File: config.mk
export PLATFORM = ihp-sg13g2
export DESIGN_NAME = pi_duty_controller
export DESIGN_NICKNAME = d
export VERILOG_FILES = /design/src/rtl/pi_pkg.sv /design/src/rtl/sat_clamp.sv /design/src/rtl/pi_duty_controller.sv
export SDC_FILE = /design/constraint.sdc
export NUM_CORES = 1
export LEC_CHECK = 0
export BUFFER_PORTS_ARGS = -buffer_cell sg13g2_buf_2
export CORE_ASPECT_RATIO = 2
export CORE_MARGIN = 20
export CORE_UTILIZATION = 50
export CTS_BUF_LIST = sg13g2_buf_4
export CTS_CLUSTER_SIZE = 5
export DETAILED_ROUTE_END_ITERATION = 10
export PLACE_DENSITY = 0.7
export SKIP_CTS_REPAIR_TIMING = 1
export SLEW_MARGIN = 20
export SYNTH_ARGS = -nofsm -noshare
export SYNTH_HDL_FRONTEND = slang
export SYNTH_SLANG_ARGS = --single-unit
File: constraint.sdc
create_clock -name clk -period 3.1 [get_ports clk]
set_clock_uncertainty 0.05 [all_clocks]
set_input_delay 0.31 -clock clk [delete_from_list [all_inputs] [get_ports clk]]
set_output_delay 0.31 -clock clk [all_outputs]
set_load 0.02 [all_outputs]
File: src/rtl/pi_pkg.sv
// Shared constants, FSM state encoding and sizing helper for the PI duty controller.
package pi_pkg;

  typedef logic [2:0] state_t;

  localparam state_t S_IDLE  = 3'd0;
  localparam state_t S_ERR   = 3'd1;
  localparam state_t S_PROP  = 3'd2;
  localparam state_t S_INTEG = 3'd3;
  localparam state_t S_SUM   = 3'd4;
  localparam state_t S_OUT   = 3'd5;

  localparam int DUTY_MAX_DEF = 250;
  localparam int PWM_SCALE    = 40;

  // Signed width needed to hold +/-(duty_max << frac), the integrator bound.
  function automatic int integ_limit_width(input int duty_max, input int frac);
    return $clog2(duty_max + 1) + frac + 1;
  endfunction

endpackage

File: src/rtl/sat_clamp.sv
// Signed saturating clamp of a W-bit two's-complement value into [LO, HI], resized to OW bits.
module sat_clamp #(
  parameter int W  = 16,
  parameter int OW = 16,
  parameter int LO = 0,
  parameter int HI = 255
) (
  input  logic [W-1:0]  value,
  output logic [OW-1:0] result
);

  localparam logic signed [W-1:0] LO_S = W'(LO);
  localparam logic signed [W-1:0] HI_S = W'(HI);

  logic signed [W-1:0] v;
  logic signed [W-1:0] sel;

  always_comb begin
    v = $signed(value);
    if (v < LO_S)
      sel = LO_S;
    else if (v > HI_S)
      sel = HI_S;
    else
      sel = v;
    result = OW'(sel);
  end

endmodule

File: src/rtl/pi_duty_controller.sv
// Multicycle PI controller producing a clamped PWM duty command once per sample strobe,
// with an anti-windup integrator bounded to +/-(DUTY_MAX << FRAC).
module pi_duty_controller
  import pi_pkg::*;
#(
  parameter int TP       = 8,
  parameter int N_in     = 8,
  parameter int KP       = 16,
  parameter int KI       = 2,
  parameter int FRAC     = 4,
  parameter int DUTY_MAX = DUTY_MAX_DEF,
  parameter int ACC_W    = 20
) (
  input  logic            clk,
  input  logic            reset,
  input  logic            sample_valid,
  input  logic [N_in-1:0] setpoint,
  input  logic [N_in-1:0] measurement,
  output logic [TP-1:0]   duty,
  output logic            duty_valid,
  output logic            busy
);

  localparam int KP_W   = $clog2(KP + 1) + 1;
  localparam int KI_W   = $clog2(KI + 1) + 1;
  localparam int P_W    = KP_W + N_in + 1;
  localparam int KT_W   = KI_W + N_in + 1;
  localparam int LIM_W  = integ_limit_width(DUTY_MAX, FRAC);
  localparam int MAX_IW = (ACC_W > KT_W) ? ((ACC_W > LIM_W) ? ACC_W : LIM_W)
                                         : ((KT_W > LIM_W) ? KT_W : LIM_W);
  // One guard bit over the widest operand so integ + KI*e cannot wrap before clamping.
  localparam int NEXT_W = MAX_IW + 1;
  localparam int SUM_W  = ((P_W > ACC_W) ? P_W : ACC_W) + 1;
  localparam int ILIM   = DUTY_MAX << FRAC;

  localparam logic signed [KP_W-1:0] KP_S = KP_W'(KP);
  localparam logic signed [KI_W-1:0] KI_S = KI_W'(KI);

  state_t                    state;
  logic signed [N_in:0]      e;
  logic signed [P_W-1:0]     p;
  logic signed [NEXT_W-1:0]  integ_next;
  logic signed [ACC_W-1:0]   integ;
  logic [TP-1:0]             u;

  logic signed [KT_W-1:0]    ki_term;
  logic signed [SUM_W-1:0]   sum_full;
  logic signed [SUM_W-1:0]   sum_shift;
  logic [ACC_W-1:0]          integ_clamped;
  logic [TP-1:0]             u_clamped;

  assign ki_term   = KI_S * e;
  assign sum_full  = SUM_W'(p) + SUM_W'(integ);
  assign sum_shift = sum_full >>> FRAC;
  assign busy      = (state != S_IDLE);

  sat_clamp #(.W(NEXT_W), .OW(ACC_W), .LO(-ILIM), .HI(ILIM)) integ_clamp (
    .value  (integ_next),
    .result (integ_clamped)
  );

  sat_clamp #(.W(SUM_W), .OW(TP), .LO(0), .HI(DUTY_MAX)) out_clamp (
    .value  (sum_shift),
    .result (u_clamped)
  );

  always_ff @(posedge clk or posedge reset) begin
    if (reset) begin
      state      <= S_IDLE;
      e          <= '0;
      p          <= '0;
      integ_next <= '0;
      integ      <= '0;
      u          <= '0;
      duty       <= '0;
      duty_valid <= 1'b0;
    end else begin
      duty_valid <= 1'b0;
      case (state)
        S_IDLE: begin
          if (sample_valid) begin
            e     <= $signed({1'b0, setpoint}) - $signed({1'b0, measurement});
            state <= S_ERR;
          end
        end
        S_ERR: begin
          p     <= KP_S * e;
          state <= S_PROP;
        end
        S_PROP: begin
          integ_next <= NEXT_W'(integ) + NEXT_W'(ki_term);
          state      <= S_INTEG;
        end
        S_INTEG: begin
          integ <= $signed(integ_clamped);
          state <= S_SUM;
        end
        S_SUM: begin
          u     <= u_clamped;
          state <= S_OUT;
        end
        S_OUT: begin
          duty       <= u;
          duty_valid <= 1'b1;
          state      <= S_IDLE;
        end
        default: state <= S_IDLE;
      endcase
    end
  end

endmodule

# --- Yosys cells after proc, flatten, opt, wreduce, memory -nomap -nowiden ---
# Index checks and enable logic that the tools add are counted.
# W data, S select, Z words.
op_classes:
  mux: 7
  n_addsub: 3
  eq_ne: 6
  n_reduce_logical: 3
  magnitude_cmp: 4
ops:
  columns: ["cell", "count"]
  rows:
  - ["$mux W20", 2]
  - ["$add A13 B20 Y21", 1]
  - ["$add A20 B10 Y21", 1]
  - ["$gt A21 B13 Y1 const B", 1]
  - ["$lt A21 B13 Y1 const B", 1]
  - ["$gt A17 B9 Y1 const B", 1]
  - ["$lt A17 B1 Y1 const B", 1]
  - ["$mux W8", 2]
  - ["$pmux W3 S5", 1]
  - ["$sub A8 B8 Y9", 1]
  - ["$eq A3 B2 Y1 const B", 2]
  - ["$eq A3 B3 Y1 const B", 2]
  - ["$eq A3 B1 Y1 const B", 1]
  - ["$logic_not A3 Y1", 1]
  - ["$mux W3", 1]
  - ["$reduce_bool A3 Y1", 1]
  - ["$ne A2 B2 Y1 const B", 1]
  - ["$reduce_and A2 Y1", 1]
  - ["$mux W1", 1]
word_totals:
  in_bits: 19
  reg_bits: 79
  output_inout_bits: 10
  elab_cells: 31

# --- Longest topological paths before layout ---
# Gate-level depths: netlist of run 1.
depth:
  ltp_word: 4
  depth_mapped: 11
  depth_no_buf: 8

# --- Modules after synthesis ---
# From an unflattened synthesis of run 1, not the netlist that was laid out.
hier_totals:
  cells_unflattened: 584
  area_unflattened_um2: 9489.0
by_module_without_submodules:
  columns: ["mod", "area_per_inst_um2", "n_inst", "cells_each"]
  rows:
  - ["pi_duty_controller", 8739.7, 1, 510]
  - ["sat_clamp at integ_clamp", 473.5, 1, 49]
  - ["sat_clamp at out_clamp", 275.8, 1, 25]

# --- Worst setup path before layout of run 1 ---
# OpenSTA, ideal clock, no wires.
synth_path:
  path_kind: "reg-to-reg"
  startpoint: "reg e[0]"
  endpoint: "reg integ_next[13]"
  synth_period_minus_slack_ns: 1.601
  n_path_buf: 1
  path_slack_ns: 1.499
  arrival_ns: 1.429
  path_stages_with_launch: 10
  cell_sequence: "dfrbpq_1 > nand2_2 > o21ai_1 > nand3_1 > a221oi_1 > o21ai_1 > a21o_1 > a221oi_1 > buf_4 > o21ai_1"
synth_via:
  elab_chain_cells: 1
synth_rtl:
  columns: ["item", "line", "rtl"]
  rows:
  - ["start: declaration", "pi_duty_controller.sv:40", "logic signed [N_in:0] e;"]
  - ["start signal: assignment", "pi_duty_controller.sv:82", "e <= $signed({1'b0, setpoint}) - $signed({1'b0, measurement});"]
  - ["$add A20 B10 Y21", "pi_duty_controller.sv:91", "integ_next <= NEXT_W'(integ) + NEXT_W'(ki_term);"]
  - ["end signal: assignment", "pi_duty_controller.sv:91", null]
  - ["end: declaration", "pi_duty_controller.sv:42", "logic signed [NEXT_W-1:0] integ_next;"]
# No other way between the ends.
# A chain may end at the register's enable or synchronous reset.

# --- Worst setup path after layout of run 1 ---
layout_path:
  startpoint: "reg e[0]"
  endpoint: "reg integ_next[18]"
# The elaborated chain is that of the path after synthesis.

==> results of run 1 <==
## per-layer routing
layer   vias up  GRT usage (%)  part of all wire [%]
Metal1     1838              -                     -
Metal2     1579           20.7                    58
Metal3      123           8.44                    34
Metal4        3              0                   8.2
Metal5        -              0                  0.19
## per-stage QoR
step	worst slack [ns]	instances
detailed placement	1.00	521
CTS	0.981	546
floorplan	1.28	496
global route	0.743	546
finish	0.970	546
global placement	1.09	521
## report_power, final
group	internal (mW)	switching, mW
Combinational	0.625	0.829
Sequential	1.81	0.271
Clock	0.207	0.214
Total	2.64	1.31
## sequential cells by signal (all words and copies together) (netlist names)
register    flops
state           3
p               9
integ          13
duty            8
e               9
duty_valid      1
u               8
integ_next     21
## worst max-delay path, delay by kind of cell (launching register included)
kind | cells | cell delay, ns
flops | 1 | 0.23
compound gates | 6 | 1.48
simple gates | 2 | 0.23
## area by class of cell
cell class                      instances  area, µm²
Fill cell                             868       7160
Multi-Input combinational cell        363       3750
Sequential cell                        72       3530
Timing Repair Buffer                   60        486
Clock buffer                           17        247
Inverter                               26        143
Clock inverter                          8       43.5
## logic make-up after synthesis
kind of cell / share of synthesized area, %
DFF: 45.0
xor gates and xnor gates: 7.96
muxes: 4.88
and+or+nand+nor: 19.7
buffers and inverters: 7.17
AOI/OAI and AO/OA: 15.3
## cell usage after synthesis, types with 7 or more instances
cell and instances:
buf_4 18, xnor2_1 35, o21ai_1 65, nand3_1 9
nand2b_1 13, a22oi_1 13, a221oi_1 10, inv_1 25
nand2_1 67, nor2b_1 17, a21o_1 11, and2_1 7
nor3_1 11, buf_1 14, mux2_1 20, dfrbpq_1 72
xor2_1 8, a21oi_1 17, nor2_1 27
## path summary, 6_finish.rpt
kind	from	endpoint	slack, ns
max in group asynchronous	reset	integ_next[18]	2.02
worst max-delay path	e[0]	integ_next[18]	0.97
worst min register to register	u[3]	u[3]	0.24
worst min-delay path	sample_valid	state[0]	0.18
worst max register to register	e[0]	integ_next[18]	0.97
min in group asynchronous	reset	state[2]	0.28
==> results.json, run 1 <==
{
  "ir_drop_mv": 3.51,
  "worstSetupPathType": "reg2reg",
  "failed_checks": "max-fanout violations",
  "layout.cells.most_common": "dfrbpq_1",
  "status": "complete, but fails checks",
  "post_synth_cell_types": 34,
  "clock.fmax_mhz": 469,
  "ant_nets": 0,
  "drc": 0,
  "ys_warn_count": 1,
  "yosysTopAreaCell": "dfrbpq_1",
  "netlist_instances": 496,
  "min_path_type": "in2reg",
  "tritoncts_clock_tree": "done",
  "gp_routability_congestion": 0.522,
  "cts_sinks": 72,
  "grt_overflow": 0,
  "grt_antenna_before_repair": 0,
  "drt_first_iter_violations": 233,
  "placed_wire_length_estimate_after_detailed_placement_um": 10800,
  "synthesis.area_per_instance_um2": 15.8,
  "cp.required_ns": 3.20,
  "critPathMaxStageDelay_ns": 0.50,
  "taps": 0,
  "finalMaxSlewViolations": 0,
  "setup_violations": 0,
  "h_tree_depth": 4,
  "timing_hold_violations_final": 0,
  "powerDensity_nw_per_um2": 482,
  "max_slew.worst_pin.slew_ns": 0.584,
  "critPathCaptureType": "flop",
  "maxSlewHeadroom_pct": 76.7,
  "fp-row-count": 46,
  "instance_area_at_placement_um2": 7910,
  "arrival_ns": 2.23,
  "ratio_of_routed_vias_to_standard_cells": 6.49,
  "postSynthNetCount": 515,
  "wire_per_inst_um": 24.6,
  "final_clock_period_utilization_by_the_worst_path_pct": 68.7,
  "mostFrequentLayoutCells": "dfrbpq_1, nand2_1, o21ai_1, xnor2_1, inv_1",
  "routed_wl_um": 13400,
  "wl_metal4_um": 1100,
  "crit_path_max_fanout": 8,
  "first_global_vias": 3318,
  "worstSkewPairLatency_ns": 0.29,
  "synth_sequential_area_ratio_pct": 45.0,
  "detailedRoute.firstPassIterationCount": 4,
  "layout_min_cycle_time_ns": 2.13,
  "root_cell_of_the_clock_tree": "buf_4",
  "boundaryPins": 29,
  "setup.worst_path.start_class": "flop",
  "leakage_nw": 486,
  "floorplan.initialDensity_pct": 51.1,
  "syn2layout_area_growth_pct": 4.56,
  "coreArea_um2": 15400,
  "metal3RoutedLength_um": 4540,
  "cts_made_buffers": 17,
  "final_nets": 559,
  "drive_gt1_share_pct": 9.52,
  "power.total_mw": 3.95,
  "final_util_pct": 53.4,
  "r2r_cells": 8,
  "synthFlopType": "dfrbpq_1",
  "crit_top_cell": "o21ai_1",
  "finished_layout_cell_area_um2": 8200,
  "wl_metal2_um": 7770,
  "cts.path.max_buffers": 2,
  "fp.dieW_um": 129,
  "drv_cap": 0,
  "crit_chain": "nand2_2 > o21ai_1 > nand3_1 > a221oi_1 > o21ai_1 > a21o_1 > a221oi_1 > o21ai_1",
  "post-synth-top-area-fraction_pct": 45.0,
  "pins_over_their_fanout_limit": 1,
  "hold_ws_ns": 0.180,
  "unrepaired_setup_endpoints_after_global_routing": "false",
  "crit_path_top_delay_cell": "a221oi_1",
  "syn-cell-area_um2": 7840,
  "ys_seq_elements": 72,
  "via_count": 3543,
  "ys_top_cells_by_area": "dfrbpq_1, o21ai_1, xnor2_1, nand2_1, mux2_1",
  "clk_transition_reported_paths_ns": 0.04,
  "die_y_um": 217,
  "grt_usage_pct": 6.99,
  "setup-tns-final_ns": 0,
  "die_area_um2": 27900,
  "first_pass_grt_wire_length_um": 21500,
  "antenna-diode-count": 0,
  "hold_path_depth": 3,
  "grt_max_degree": 17,
  "placement.io_buffers": 28
}
(Power assumes the default switching activity.)
==> inputs of run 2 (changes only) <==
- clock period: 3.1 -> 2 ns (I/O delays scaled with it)
==> run 2 against run 1 <==
- the flow still finishes with violations (max-fanout violations)
- routed wire length increased by 5.3%
- sequential power increased by 56%
- critical path type unchanged
- critical path depth increased by 1
- die area unchanged
==> results.json, run 2 (same netlist as run 1, synthesis figures left out) <==
{
  "status": "complete, but fails checks",
  "failed_checks": "max-fanout violations",
  "multiInputGateArea_um2": 3750,
  "cp.required_ns": 2.10,
  "final_nets": 573,
  "h_tree_depth": 4,
  "grt_overflow": 0,
  "nFillCells": 880,
  "worstSkewPairLatency_ns": 0.28,
  "registers_with_the_highest_flip_flop_counts": "integ_next (21), integ (13)",
  "die_area_um2": 27900,
  "ir_drop_mv": 5.58,
  "powerDensity_nw_per_um2": 743,
  "fp.dieW_um": 129,
  "first_global_vias": 3446,
  "path_buf_inv": 1,
  "placement.io_buffers": 28,
  "die_y_um": 217,
  "crit_chain": "nor2_2 > o21ai_1 > nand3_1 > a21o_1 > a221oi_1 > nor2_1 > a221oi_1 > buf_1 > o21ai_1",
  "min_path_type": "in2reg",
  "tritoncts_clock_tree": "done",
  "setup_violations": 0,
  "finished_layout_cell_area_um2": 8310,
  "critPathCaptureType": "flop",
  "finalMaxSlewViolations": 0,
  "drt_first_iter_violations": 196,
  "final_clock_period_utilization_by_the_worst_path_pct": 91.0,
  "cts.path.max_buffers": 2,
  "timing_hold_violations_final": 0,
  "fraction_of_power_consumed_by_the_clock_network_pct": 10.5,
  "coreArea_um2": 15400,
  "worstSetupPathType": "reg2reg",
  "cts_sinks": 72,
  "mostFrequentLayoutCells": "dfrbpq_1, nand2_1, o21ai_1, buf_1",
  "floorplan.initialDensity_pct": 51.1,
  "clk_transition_reported_paths_ns": 0.04,
  "netSwitchingFraction_pct": 33.0,
  "crit_path_max_fanout": 8,
  "ant_nets": 0,
  "grt_usage_pct": 7.27,
  "drive_gt1_share_pct": 10.5,
  "hold_ws_ns": 0.0606,
  "leakage_nw": 478,
  "largest_reg_flops": 21,
  "arrival_ns": 1.92,
  "first_pass_grt_wire_length_um": 22300,
  "power.internal_mw": 4.14,
  "setup-tns-final_ns": 0,
  "clock.fmax_mhz": 550,
  "unrepaired_setup_endpoints_after_global_routing": "false",
  "antenna-diode-count": 0,
  "via_count": 3669,
  "power_switching_mw": 2.04,
  "instance_area_at_placement_um2": 8000,
  "gp_routability_congestion": 0.529,
  "setup.worst_path.start_class": "flop",
  "grt_max_degree": 17,
  "drc": 0,
  "cts_made_buffers": 17,
  "seq_power_share_pct": 52.5,
  "wire_per_inst_um": 25.2,
  "grt_antenna_before_repair": 0,
  "largest_register": "integ_next",
  "power_frac_comb_pct": 37.1,
  "ratio_of_routed_vias_to_standard_cells": 6.55,
  "root_cell_of_the_clock_tree": "buf_4",
  "routed_wl_um": 14100,
  "pins_over_their_fanout_limit": 1,
  "placed_wire_length_estimate_after_detailed_placement_um": 11300,
  "syn2layout_area_growth_pct": 6.02,
  "critPathMaxStageDelay_ns": 0.28,
  "critical_path.top_delay_family": "compound AO/OA/AOI/OAI gates",
  "fp-row-count": 46,
  "layout_min_cycle_time_ns": 1.82,
  "layout.cells.most_common": "dfrbpq_1",
  "max_slew.worst_pin.slew_ns": 0.455,
  "sequential_area_um2": 3530,
  "detailedRoute.firstPassIterationCount": 4,
  "boundaryPins": 29,
  "maxSlewHeadroom_pct": 81.9,
  "crit_path_top_delay_cell": "a221oi_1",
  "drv_cap": 0,
  "taps": 0
}
run 2: cell types whose count changed in the layout (fill, tap and decap cells not counted), sizes merged:
cell and delta:
buf +14
run 2: final timing paths:
kind / slack [ns] / to / from / cells after the start
max in group asynchronous: 1.17 / integ_next[13] / reset / 4
worst min-delay path: 0.06 / state[0] / sample_valid / 3
worst max-delay path: 0.18 / integ_next[14] / e[1] / 9
min in group asynchronous: 0.22 / p[8] / reset / 2
worst min register to register: 0.24 / u[3] / u[3] / 2
worst max register to register: 0.18 / integ_next[14] / e[1] / 9
run 2: metrics by stage:
step / setup WS [ns] / power [mW] / instances / utilization [%]
floorplan: 0.288 / 5.04 / 496 / -
global placement: 0.201 / 5.46 / 532 / 52.1
detailed placement: 0.116 / 5.51 / 532 / 52.1
CTS: 0.0920 / 6.18 / 557 / 54.0
global route: 0.00809 / 6.56 / 560 / 54.1
finish: 0.180 / 6.18 / 560 / 54.1
run 2: final cells by class:
class | count | share of cell area [%]
multi-input combinational | 363 | 45.1
sequential | 72 | 42.4
timing repair buffer | 74 | 7.22
clock buffer | 17 | 2.97
inverter | 26 | 1.72
clock inverter | 8 | 0.524
run 2: layer usage:
metal / wire length (µm) / share of wire (%) / vias up / GRT usage [%]
Metal4: 1170 / 8.2 / 5 / 0.714
Metal2: 8220 / 58 / 1679 / 21.1
Metal1: - / - / 1870 / -
Metal5: 63 / 0.45 / - / 0
Metal3: 4680 / 33 / 115 / 8.53
run 2: power by group through the flow:
stage / Clock, mW / Sequential (mW) / Combinational [mW]
floorplan: 0 / 3.06 / 1.98
global placement: 0 / 3.25 / 2.21
detailed placement: 0 / 3.27 / 2.25
CTS: 0.668 / 3.24 / 2.27
global route: 0.728 / 3.30 / 2.53
finish: 0.647 / 3.24 / 2.29
run 2: worst min-delay path: cells and delay by family:
kind,cells,cell delay [ns]
AND/OR/NAND/NOR,2,0.07
buffers and inverters,1,0.06
